--- src/rtl/mips_ctrl_pkg.sv ---
`default_nettype none
// ==== mips_ctrl_pkg -- shared opcode, state and mux encodings for the MIPS control path ====
// ==== rev 1.0 ====
package mips_ctrl_pkg;

  localparam logic [5:0] OP_AND  = 6'b100100;
  localparam logic [5:0] OP_OR   = 6'b100101;
  localparam logic [5:0] OP_NOR  = 6'b100111;
  localparam logic [5:0] OP_ADD  = 6'b100000;
  localparam logic [5:0] OP_SUB  = 6'b100010;
  localparam logic [5:0] OP_SLT  = 6'b101010;
  localparam logic [5:0] OP_ADDI = 6'b001000;
  localparam logic [5:0] OP_DIV  = 6'b101111;
  localparam logic [5:0] OP_MULT = 6'b101000;
  localparam logic [5:0] OP_LW   = 6'b100011;
  localparam logic [5:0] OP_SW   = 6'b101011;
  localparam logic [5:0] OP_MFHI = 6'b010000;
  localparam logic [5:0] OP_MFLO = 6'b010010;
  localparam logic [5:0] OP_BEQ  = 6'b000100;
  localparam logic [5:0] OP_J    = 6'b000010;

  typedef enum logic [3:0] {
    FETCH    = 4'd0,
    DECODE   = 4'd1,
    EXEC_R   = 4'd2,
    EXEC_I   = 4'd3,
    MEM_ADDR = 4'd4,
    MEM_RD   = 4'd5,
    MEM_WR   = 4'd6,
    WB_ALU   = 4'd7,
    WB_MEM   = 4'd8,
    BRANCH   = 4'd9,
    JUMP     = 4'd10,
    MULDIV   = 4'd11,
    WB_HILO  = 4'd12,
    ILLEGAL  = 4'd13
  } state_t;

  typedef enum logic [1:0] {
    ALU_ADD   = 2'b00,
    ALU_SUB   = 2'b01,
    ALU_FUNCT = 2'b10
  } alu_op_t;

  typedef enum logic [1:0] {
    SRCB_RT      = 2'b00,
    SRCB_FOUR    = 2'b01,
    SRCB_IMM     = 2'b10,
    SRCB_IMM_SH2 = 2'b11
  } alu_src_b_t;

  typedef enum logic [1:0] {
    PCSRC_ALU    = 2'b00,
    PCSRC_ALUOUT = 2'b01,
    PCSRC_JUMP   = 2'b10
  } pc_source_t;

  function automatic logic is_r_class(input logic [5:0] op);
    case (op)
      OP_AND, OP_OR, OP_NOR, OP_ADD, OP_SUB, OP_SLT: return 1'b1;
      default: return 1'b0;
    endcase
  endfunction

  function automatic state_t decode_target(input logic [5:0] op);
    if (is_r_class(op)) return EXEC_R;
    case (op)
      OP_ADDI:          return EXEC_I;
      OP_LW, OP_SW:     return MEM_ADDR;
      OP_BEQ:           return BRANCH;
      OP_J:             return JUMP;
      OP_MULT, OP_DIV:  return MULDIV;
      OP_MFHI, OP_MFLO: return WB_HILO;
      default:          return ILLEGAL;
    endcase
  endfunction

endpackage
`default_nettype wire

--- src/rtl/muldiv_wait_counter.sv ---
`default_nettype none
// ==== muldiv_wait_counter -- countdown of remaining mult/div busy cycles ====
// ==== rev 1.0 ====
module muldiv_wait_counter #(
  parameter int MULDIV_CYCLES = 32,
  parameter int CNT_W = (MULDIV_CYCLES > 1) ? $clog2(MULDIV_CYCLES) : 1
) (
  input  logic clk,
  input  logic rst,
  input  logic load,
  input  logic dec,
  output logic done,
  output logic first
);

  localparam logic [CNT_W-1:0] LOAD_VAL = CNT_W'(MULDIV_CYCLES - 1);

  logic [CNT_W-1:0] count;

  always_ff @(posedge clk) begin
    if (rst) begin
      count <= '0;
    end else if (load) begin
      count <= LOAD_VAL;
    end else if (dec && !done) begin
      count <= count - 1'b1;
    end
  end

  assign done  = (count == '0);
  assign first = (count == LOAD_VAL);

endmodule
`default_nettype wire

--- src/rtl/multicycle_control.sv ---
`default_nettype none
// ==== multicycle_control -- multi-cycle MIPS main control FSM with memory/mult-div stalls ====
// ==== rev 1.0 ====
module multicycle_control
  import mips_ctrl_pkg::*;
#(
  parameter int MULDIV_CYCLES = 32,
  parameter int OPC_W         = 6,
  parameter int ALUOP_W       = 2
) (
  input  logic               clk,
  input  logic               rst,
  input  logic [OPC_W-1:0]   opcode,
  input  logic               mem_ready,
  output logic               pc_write,
  output logic               pc_write_cond,
  output logic               i_or_d,
  output logic               mem_read,
  output logic               mem_write,
  output logic               ir_write,
  output logic               reg_dest,
  output logic               mem_to_reg,
  output logic               hilo_to_reg,
  output logic               alu_src_a,
  output logic [1:0]         alu_src_b,
  output logic [ALUOP_W-1:0] alu_op,
  output logic [1:0]         pc_source,
  output logic               reg_write,
  output logic               muldiv_start,
  output logic               illegal_op,
  output logic [3:0]         state
);

  state_t cur_state;
  state_t next_state;
  logic   wb_to_rd;
  logic   cnt_done;
  logic   cnt_first;

  muldiv_wait_counter #(
    .MULDIV_CYCLES(MULDIV_CYCLES)
  ) u_wait (
    .clk  (clk),
    .rst  (rst),
    .load (cur_state == DECODE && next_state == MULDIV),
    .dec  (cur_state == MULDIV),
    .done (cnt_done),
    .first(cnt_first)
  );

  // WB_ALU is shared by R-type and addi; remember which register field to write.
  always_ff @(posedge clk) begin
    if (rst) begin
      cur_state <= FETCH;
      wb_to_rd  <= 1'b0;
    end else begin
      cur_state <= next_state;
      if (cur_state == DECODE) wb_to_rd <= is_r_class(opcode);
    end
  end

  always_comb begin
    next_state = cur_state;
    case (cur_state)
      FETCH:    if (mem_ready) next_state = DECODE;
      DECODE:   next_state = decode_target(opcode);
      EXEC_R:   next_state = WB_ALU;
      EXEC_I:   next_state = WB_ALU;
      MEM_ADDR: next_state = (opcode == OP_SW) ? MEM_WR : MEM_RD;
      MEM_RD:   if (mem_ready) next_state = WB_MEM;
      MEM_WR:   if (mem_ready) next_state = FETCH;
      MULDIV:   if (cnt_done) next_state = FETCH;
      default:  next_state = FETCH;
    endcase
  end

  always_comb begin
    pc_write      = 1'b0;
    pc_write_cond = 1'b0;
    i_or_d        = 1'b0;
    mem_read      = 1'b0;
    mem_write     = 1'b0;
    ir_write      = 1'b0;
    reg_dest      = 1'b0;
    mem_to_reg    = 1'b0;
    hilo_to_reg   = 1'b0;
    alu_src_a     = 1'b0;
    alu_src_b     = SRCB_RT;
    alu_op        = ALUOP_W'(ALU_ADD);
    pc_source     = PCSRC_ALU;
    reg_write     = 1'b0;
    muldiv_start  = 1'b0;
    illegal_op    = 1'b0;
    if (!rst) begin
      case (cur_state)
        FETCH: begin
          mem_read  = 1'b1;
          alu_src_b = SRCB_FOUR;
          ir_write  = mem_ready;
          pc_write  = mem_ready;
        end
        DECODE:   alu_src_b = SRCB_IMM_SH2;
        EXEC_R: begin
          alu_src_a = 1'b1;
          alu_op    = ALUOP_W'(ALU_FUNCT);
        end
        EXEC_I, MEM_ADDR: begin
          alu_src_a = 1'b1;
          alu_src_b = SRCB_IMM;
        end
        WB_ALU: begin
          reg_write = 1'b1;
          reg_dest  = wb_to_rd;
        end
        MEM_RD: begin
          mem_read = 1'b1;
          i_or_d   = 1'b1;
        end
        WB_MEM: begin
          reg_write  = 1'b1;
          mem_to_reg = 1'b1;
        end
        MEM_WR: begin
          mem_write = 1'b1;
          i_or_d    = 1'b1;
        end
        BRANCH: begin
          alu_src_a     = 1'b1;
          alu_op        = ALUOP_W'(ALU_SUB);
          pc_write_cond = 1'b1;
          pc_source     = PCSRC_ALUOUT;
        end
        JUMP: begin
          pc_write  = 1'b1;
          pc_source = PCSRC_JUMP;
        end
        MULDIV: begin
          alu_src_a    = 1'b1;
          alu_op       = ALUOP_W'(ALU_FUNCT);
          muldiv_start = cnt_first;
        end
        WB_HILO: begin
          reg_write   = 1'b1;
          hilo_to_reg = 1'b1;
          reg_dest    = 1'b1;
        end
        ILLEGAL:  illegal_op = 1'b1;
        default: ;
      endcase
    end
  end

  assign state = cur_state;

endmodule
`default_nettype wire

--- config.mk ---
export PLATFORM = asap7
export DESIGN_NAME = multicycle_control
export DESIGN_NICKNAME = d
export VERILOG_FILES = /design/src/rtl/mips_ctrl_pkg.sv /design/src/rtl/muldiv_wait_counter.sv /design/src/rtl/multicycle_control.sv
export SDC_FILE = /design/constraint.sdc
export NUM_CORES = 1
export LEC_CHECK = 0
export BUFFER_PORTS_ARGS = -buffer_cell BUFx2_ASAP7_75t_R
export CORE_MARGIN = 0.5
export CORE_UTILIZATION = 45
export CORNER = BC
export DETAILED_ROUTE_END_ITERATION = 10
export HOLD_SLACK_MARGIN = 5.0
export PLACE_DENSITY = 0.71
export SYNTH_ARGS = -nofsm -noshare
export SYNTH_HDL_FRONTEND = slang
export SYNTH_SLANG_ARGS = --single-unit
--- constraint.sdc ---
# times in ps, capacitances in fF
create_clock -name clk -period 400 [get_ports clk]
set_input_delay 0 -clock clk [delete_from_list [all_inputs] [get_ports clk]]
set_output_delay 0 -clock clk [all_outputs]
set_load 5 [all_outputs]
==> results of run 1 <==
[power groups by stage]
stage / combinational [uW] / clock [uW] / sequential, uW
floorplan: 126 / 0 / 57.1
global placement: 131 / 0 / 69.3
detailed placement: 132 / 0 / 69.7
CTS: 133 / 22.0 / 68.2
global route: 138 / 23.4 / 69.3
finish: 133 / 21.5 / 68.4
[state kept, by name (all words and copies together) (netlist names)]
name / flops
state: 4
u_wait.count: 5
wb_to_rd: 1
[through the flow]
stage	hold slack, ps	total power (uW)
floorplan	17.4	183
global placement	18.9	201
detailed placement	19.8	201
CTS	8.53	223
global route	8.15	231
finish	8.88	223
[synthesized netlist by cell type]
cell type / instances / area (sq um)
BUFx3_ASAP7_75t_R: 2 / 0.175
AND5x1_ASAP7_75t_R: 3 / 0.350
OA21x2_ASAP7_75t_R: 4 / 0.408
NAND2x1_ASAP7_75t_R: 6 / 0.525
OR2x2_ASAP7_75t_R: 2 / 0.175
AO22x1_ASAP7_75t_R: 1 / 0.131
OA211x2_ASAP7_75t_R: 6 / 0.700
OAI21x1_ASAP7_75t_R: 1 / 0.117
OR4x1_ASAP7_75t_R: 5 / 0.510
AO221x2_ASAP7_75t_R: 1 / 0.160
AOI211x1_ASAP7_75t_R: 2 / 0.350
BUFx2_ASAP7_75t_R: 9 / 0.656
AO21x1_ASAP7_75t_R: 15 / 1.31
AND4x1_ASAP7_75t_R: 5 / 0.510
XNOR2x2_ASAP7_75t_R: 2 / 0.321
AO32x1_ASAP7_75t_R: 3 / 0.350
XOR2x2_ASAP7_75t_R: 1 / 0.160
BUFx6f_ASAP7_75t_R: 2 / 0.292
AOI21x1_ASAP7_75t_R: 2 / 0.233
OR5x1_ASAP7_75t_R: 2 / 0.233
DFFHQNx1_ASAP7_75t_R: 10 / 2.92
AND3x1_ASAP7_75t_R: 7 / 0.612
OR3x1_ASAP7_75t_R: 8 / 0.700
AO32x2_ASAP7_75t_R: 1 / 0.131
NOR2x1_ASAP7_75t_R: 7 / 0.612
AOI22x1_ASAP7_75t_R: 1 / 0.146
INVx2_ASAP7_75t_R: 2 / 0.117
INVx1_ASAP7_75t_R: 17 / 0.744
OAI22x1_ASAP7_75t_R: 1 / 0.146
AND2x2_ASAP7_75t_R: 10 / 0.875
AO221x1_ASAP7_75t_R: 1 / 0.146
[final cells by class]
| class | instances | area [sq um] |
|---|---|---|
| fillers | 181 | 14.6 |
| multi-input cells | 97 | 9.91 |
| flip-flops and latches | 10 | 2.92 |
| repair buffers | 33 | 2.41 |
| well taps | 42 | 1.22 |
| inverters | 19 | 0.860 |
| clock buffers | 3 | 0.219 |
[repair_timing]
item	in CTS	in global routing
hold buffers	2	0
gates resized for setup	0	0
endpoints found under the hold margin	2	0
[how the worst max path moves through the flow]
stage	from	endpoint	cells after the start
floorplan	state[0]$_SDFF_PP0_	u_wait.count[3]$_SDFFE_PP0P_	7
global placement	state[0]$_SDFF_PP0_	u_wait.count[3]$_SDFFE_PP0P_	6
detailed placement	state[0]$_SDFF_PP0_	u_wait.count[3]$_SDFFE_PP0P_	6
CTS	state[0]$_SDFF_PP0_	u_wait.count[3]$_SDFFE_PP0P_	6
global route	state[0]$_SDFF_PP0_	u_wait.count[3]$_SDFFE_PP0P_	6
finish	state[0]$_SDFF_PP0_	u_wait.count[3]$_SDFFE_PP0P_	6
[per-layer routing]
metal	vias up	global-route usage [%]	wire length, um
M5	0	2.40	5
M1	543	-	-
M3	73	17.9	147
M6	0	0	0
M4	6	1.65	31
M2	699	19.6	112
M7	-	0	0
[kinds of logic (layout without fill, tap and decap cells)]
| family | count (synthesis) | count (layout) |
|---|---|---|
| xor+xnor | 3 | 3 |
| flops | 10 | 10 |
| simple gates | 55 | 55 |
| compound gates | 39 | 39 |
| buf+inv | 32 | 55 |
[worst max-delay path, stage by stage (launching register included)]
cell	delay, ps
DFFHQNx1_ASAP7_75t_R	66
INVx1_ASAP7_75t_R	42
AND4x1_ASAP7_75t_R	22
OA211x2_ASAP7_75t_R	30
AO32x2_ASAP7_75t_R	29
OA211x2_ASAP7_75t_R	33
AO221x2_ASAP7_75t_R	27
==> results list, run 1 <==
- The synthesized netlist devotes a little under 30% of its cell area to compound gates.
* Number of top-level design ports: 32
- Number of cells traversed by the worst register-to-register path: 6
- Die Area: ~45 sq um
* Clock root buffer: BUFx2_ASAP7_75t_R
* Endpoint of the worst register-to-register path: u_wait.count[3]$_SDFFE_PP0P_
- Derived from the worst setup path, the maximum achievable clock frequency is between 3000 and 4000 MHz.
* Critical Path AT: between 200 and 300 ps
- WS Path Type: register to register
- After detailed routing, the number of remaining DRC violations is 0.
- Largest net degree at the start of global routing: 15
* Number of warnings issued by yosys: 1
* H-tree lvl count: 1
* Number of buffers inserted by post-CTS setup repair: 0
- For the pin with the worst max-slew slack, the measured transition is between 70 and 80 ps.
- Sequential share of power: slightly above 30%
- The startpoint identified for the worst hold timing path is mem_ready.
- Placed insts: 199
- Headroom to the max-slew limit came out at approximately three quarters.
* Util after Layout: between 50% and 60%
- Prior to clock tree synthesis, the placed netlist has a worst setup slack of ~140 ps.
- Vias in the first global route: 1184
- The worst hold path was traced through 3 stages.
- Once the floorplan was initialized, standard cells occupied between 40% and 50% of the core.
- Total congestion overflow: 0
* Placeable Area: ~32 sq um
- Number of maximum-capacitance violations: 0
* Worst hold endpoint: state[3]$_SDFF_PP0_
* Clock power share: just under 10%
* Clock network latency to the later pin of the worst-skew pair: between 20 and 30 ps
- For this design the total switching power over the nets is between 100 and 150 uW.
* Count of final setup violators: 0
- The number of slew-limit violations in the final report came to 0.
- Dominant combinational cell family by area after synthesis: simple AND/OR/NAND/NOR gates
- Row generation in the floorplan step produced 21 rows.
* Largest fanout on the critical path: 14
- The worst setup path is launched from a register.
* Clk buf depth: 2
- After clock tree synthesis, the clock-pin slew on the worst setup and hold paths is about 12 ps.
- Mean instance size in the synthesized netlist: approximately 0.11 sq um
* Setup crit end kind: register
* Adder and majority cell fraction of the synthesized area: 0%
- After routing, the total negative slack on setup checks comes to 0 ps.
- In the global route stage, overall resource usage came out at around 8.6%.
* Switching part of the total: a little under half
* Fraction of the mapped netlist area in simple logic gates: between 30% and 40%
* R2R Setup Slk: 145 ps
* Post-Syn Area: 14.8 sq um
- The first detailed-routing pass ran for 3 iterations.
- Clock tree synthesis found a total of 10 sinks.
* Post-synth cell types: 31
- Counting every instance in the synthesized netlist gives 139.
* Die Span Y: about 6.7 um
- Leak Pwr: approximately 0.011 uW
- The die is 6.74 um wide.
- Cell area after placement: 17.2 sq um
* Most used cells in the layout excluding fill and tap cells: BUFx2_ASAP7_75t_R (36), INVx1_ASAP7_75t_R (17), AO21x1_ASAP7_75t_R (15), AND2x2_ASAP7_75t_R (10), DFFHQNx1_ASAP7_75t_R (10)
- The run finished with clean final reports.
- The number of hold violations in the final report was 0.
* Post-route antenna net violation count: 0
- Port-buffer cells: 31
* TritonCTS clock tree: built
* P&R area growth vs syn: 18.4%
* Total Nets Final: approximately 170
* Setup skew after layout: roughly 1.6 ps
- The worst path uses a little under two thirds of the clock period.
- In the routed layout, each cell is associated on average with a via count of about 6.5.
* DR vias: ~1300
- The first routing iteration left 27 violations.
- Sequential fraction of the synthesis area: a little under 20%
- The worst register-to-register path begins at state[0]$_SDFF_PP0_.
- Clock tree synthesis inserted a total of 3 buffers.
* Final Critical Period: 255 ps
- Power density normalized to cell area: around 13000 mW/mm^2
* Critical path data required time: ~430 ps
- Summed over all nets, the half-perimeter wirelength after detailed placement is between 200 and 250 um.
* Share of total power in combinational logic: 59.6%
* Wire per inst: 1.45 um
- Worst setup margin: 145 ps
- Share of the synthesized netlist area taken by xor and xnor gates: roughly 3.2%
- Routability-driven placement finished with a final weighted congestion of 0.510.
- Once layout is done, the placed cells without fillers occupy approximately 18 sq um.
- Synthesis inferred 10 register bits.
- The number of antenna diodes in the final layout is 0.
- Internal power: approximately 120 uW
- Leaving out fill and tap cells, the most frequent cell in the layout is BUFx2_ASAP7_75t_R.
* Maximum ir drop on the vdd rail: 8.12 mV
- Post-route insts no fill: just over 200
- Setup repair after global routing left no endpoint under its margin.
- Wire length of the first global-routing pass: about 490 um
- Total nets after synthesis: about 150
- The final layout contains routed wiring with a total length of 296 um.
- Share of layout cells above drive strength 1: 40.1%
- Worst min path class: primary input to register
(Power assumes the default switching activity.)
==> inputs of run 2 (changes only) <==
Settings changed: ABC_AREA set to 1, PLACE_DENSITY 0.71 to 0.69.
Clock period 400 ps to 260 ps, I/O delays scaled along.
==> run 2 against run 1 <==
First-iteration DRC count shrank 7.4%; core utilization up 0.69 points; largest cell class unchanged; synthesized area is 21% higher; wire length is 8.8% higher; total power rose by 34%; largest power group unchanged; clock power rose by 120%; critical endpoint is now reg_dest; design area up 23%.
==> results list, run 2 <==
* Status: finished clean
- The multi-input combinational cells in the finished layout cover a total of roughly 13 sq um.
- TritonCTS built the clock tree.
- Across the run, the number of max-cap violations was 0.
- Total Nets Final: roughly 210
- Largest net degree at the start of global routing: 21
- P&R area growth vs syn: 20.1%
* Total nets after synthesis: between 150 and 200
- For this block, the routed nets add up to around 320 um of wire.
- For this run, the leading register cell type out of synthesis is DFFHQNx1_ASAP7_75t_R.
- The kind of cell with the highest combined delay along the critical path is flip-flops.
- Count of final setup violators: 0
* Detailed-route DRC error count: 0
* Commonest non-fill, non-tap cell in the layout: BUFx2_ASAP7_75t_R
- DR vias: 1375
- Effective utilization at floorplan: a little under half
- Die Span Y: between 7 and 8 um
- PostCTS Resize Cnt: 0
* Worst slack at placement: approximately 72 ps
* Maximum ir drop on the vdd rail: 2.94 mV
* Overall global routing resource usage: under 10%
* Drt first pass iters: 2
- Overall die width: 7.31 um
- Most used cells in the layout excluding fill and tap cells: BUFx2_ASAP7_75t_R (38), NOR2x1_ASAP7_75t_R (24), INVx1_ASAP7_75t_R (23), OAI21x1_ASAP7_75t_R (14), AND3x1_ASAP7_75t_R (13)
- For this design the top-level I/O count stands at 32.
* Wire per inst: ~1.3 um
* Critical Path AT: ~200 ps
- The synthesized netlist occupies a cell area of 17.9 sq um.
* Detail Placement HPWL: about 280 um
* Endpoint of the worst register-to-register path: state[2]$_SDFF_PP0_
- The average instance in the mapped netlist occupies approximately 0.11 sq um.
* Setup crit end kind: output pin
- The core region is 38.9 sq um.
* Setup skew after layout: 1.91 ps
- The later pin in the worst-skew pair is clocked with a latency of 30 ps.
* Worst setup margin: about 57 ps
- Including well taps, the total number of placed cells is between 200 and 250.
- Registers take about 2.9 sq um.
- Vias in the first global route: 1358
- The signal on the critical path passes through NAND2x2, INVx1, AND2x2, AO32x1, BUFx2.
- Largest area contributor in the netlist: DFFHQNx1_ASAP7_75t_R
- The detail route stage leaves a number of antenna-violating nets equal to 0.
* CP Buf/Inv Count: 2
* Worst hold endpoint: state[1]$_SDFF_PP0_
- Critical path data required time: 260 ps
- Of the synthesized area, sequential elements account for ~16%.
* Most frequent cells after synthesis: NOR2x1_ASAP7_75t_R (24), INVx1_ASAP7_75t_R (23), OAI21x1_ASAP7_75t_R (14)
- Total congestion overflow: 0
- In this run, CTS created clock tree buffers numbering 3.
- The largest single stage delay on the critical path is approximately 60 ps.
* Proportion of register bits with asynchronous set or reset after synthesis: 0%
- Diodes inserted: 0
- After layout, the worst path uses about four fifths of the clock period.
- Critical hold path startpoint: rst
- Number of warnings issued by yosys: 1
- For the pin with the worst max-slew slack, the measured transition is 113 ps.
- Excluding fillers, the count of instances in the completed layout stands at 244.
* WS Path Type: register to output pin
- Number of standard-cell rows in the floorplan: 23
- Counting flops per register, the top entry is u_wait.count.
- R2R Setup Slk: between 70 and 80 ps
- Die Area: between 50 and 60 sq um
- In the post-synthesis netlist, the cell with the most instances is NOR2x1_ASAP7_75t_R.
* Max reg flops: 5
* Worst min path class: primary input to register
* Cell types with the largest area share after synthesis: DFFHQNx1_ASAP7_75t_R (16%), NOR2x1_ASAP7_75t_R (12%), OAI21x1_ASAP7_75t_R (9.1%)
- Final TNS setup: 0 ps
- Detailed router's first-iteration violation count: 25
- The congestion estimate from routability-driven global placement came to about 0.48.
- Vias per inst: between 5 and 6
- Number of fill cells in the layout: around 220
- Register clock-pin slew on the reported worst setup and hold paths: about 16 ps
- Final Critical Period: between 200 and 250 ps
* Number of instances in the synthesized netlist: between 150 and 200
* Port-buffer cells: 31
* Clock root buffer: BUFx2_ASAP7_75t_R
- Power spread over the standard cell area amounts to between 10000 and 15000 mW/mm^2.
* Clk buf depth: 2
- Worst hold path depth: 5
- The number of different library cells used by synthesis comes to 26.
- Derived from the worst setup path, the maximum achievable clock frequency is 4920 MHz.
- Largest fanout on the critical path: 6
- Summed over all cells, the static leakage comes to roughly 0.014 uW.
- Counting flops and latches in the post-synthesis netlist gives 10.
* H-tree lvl count: 1
* Area fraction of the dominant cell type after synthesis: between 10% and 20%
- CTS saw 10 sinks.
- Setup repair after global routing left no endpoint under its margin.
* Worst hold slack across all endpoints: 16.2 ps
- Number of cells traversed by the worst register-to-register path: 7
* Wire length of the first global-routing pass: 551 um
- CP max-delay cell: DFFHQNx1_ASAP7_75t_R
- Cells with a size suffix above 1 make up 38.4% of the layout.
- The number of hold violations in the final report is 0.
- Number of max-slew violations in the final report: 0
* Headroom to the max-slew limit: between 60% and 70%
* Reg-to-reg critical path startpoint: state[1]$_SDFF_PP0_
- The worst setup path is launched from a register.
* Util after Layout: 55.2%
## run 2: changes by cell type in the layout (fill, tap and decap cells not counted), moves of 8 or more
cell,before,now
AOI21x1_ASAP7_75t_R,2,12
OR3x1_ASAP7_75t_R,8,0
OAI21x1_ASAP7_75t_R,1,14
NAND2x2_ASAP7_75t_R,0,9
NOR2x1_ASAP7_75t_R,7,24
AO21x1_ASAP7_75t_R,15,3
## run 2: cell families after synthesis
kind of cell / synth area share (%)
flip-flops: 16.3
AND/OR/NAND/NOR: 48.8
buffers and inverters: 11.5
AO/OA/AOI/OAI: 23.4
## run 2: cell type report
cell class / instances / area share (%)
inverters: 29 / 6.65
multi-input cells: 120 / 60.1
well taps: 46 / 6.24
flip-flops and latches: 10 / 13.6
repair buffers: 35 / 11.9
clock buffers: 4 / 1.56
## run 2: power by group
part	switching, uW	internal [uW]	total [uW]
combinational	111	58.5	169
clock	22.1	24.7	46.8
sequential	12.9	69.5	82.3
total	146	153	299
## run 2: how the worst max path moves through the flow
| stage | from | to | slack (ps) | cells after the start |
|---|---|---|---|---|
| floorplan | state[3]$_SDFF_PP0_ | u_wait.count[0]$_SDFFE_PP0P_ | 85 | 6 |
| global placement | state[3]$_SDFF_PP0_ | u_wait.count[1]$_SDFFE_PP0P_ | 76 | 6 |
| detailed placement | state[3]$_SDFF_PP0_ | u_wait.count[3]$_SDFFE_PP0P_ | 72 | 6 |
| CTS | state[3]$_SDFF_PP0_ | reg_dest | 57 | 5 |
| global route | state[3]$_SDFF_PP0_ | reg_dest | 50 | 5 |
| finish | state[3]$_SDFF_PP0_ | reg_dest | 57 | 5 |
## run 2: timing repair
action,in CTS,in global routing
setup buffers,0,0
hold buffers,4,0
endpoints found under the hold margin,3,0
## run 2: layer usage
metal,wire (um),global-route usage (%),vias to the layer above
M2,117,17.5,702
M4,26,1.56,18
M3,169,18.0,64
M5,8,1.92,0
M6,0,0,0
M7,0,0,-
M1,-,-,591
## run 2: worst min-delay path, stage by stage
cell and delay [ps]:
BUFx2_ASAP7_75t_R 10, BUFx2_ASAP7_75t_R 11, BUFx2_ASAP7_75t_R 15, BUFx2_ASAP7_75t_R 15, AOI21x1_ASAP7_75t_R 6
## run 2: metrics by stage
| stage | total power, uW | instance area (sq um) |
|---|---|---|
| floorplan | 223 | 17.9 |
| global placement | 250 | 20.9 |
| detailed placement | 252 | 20.9 |
| CTS | 299 | 21.5 |
| global route | 309 | 21.5 |
| finish | 299 | 21.5 |
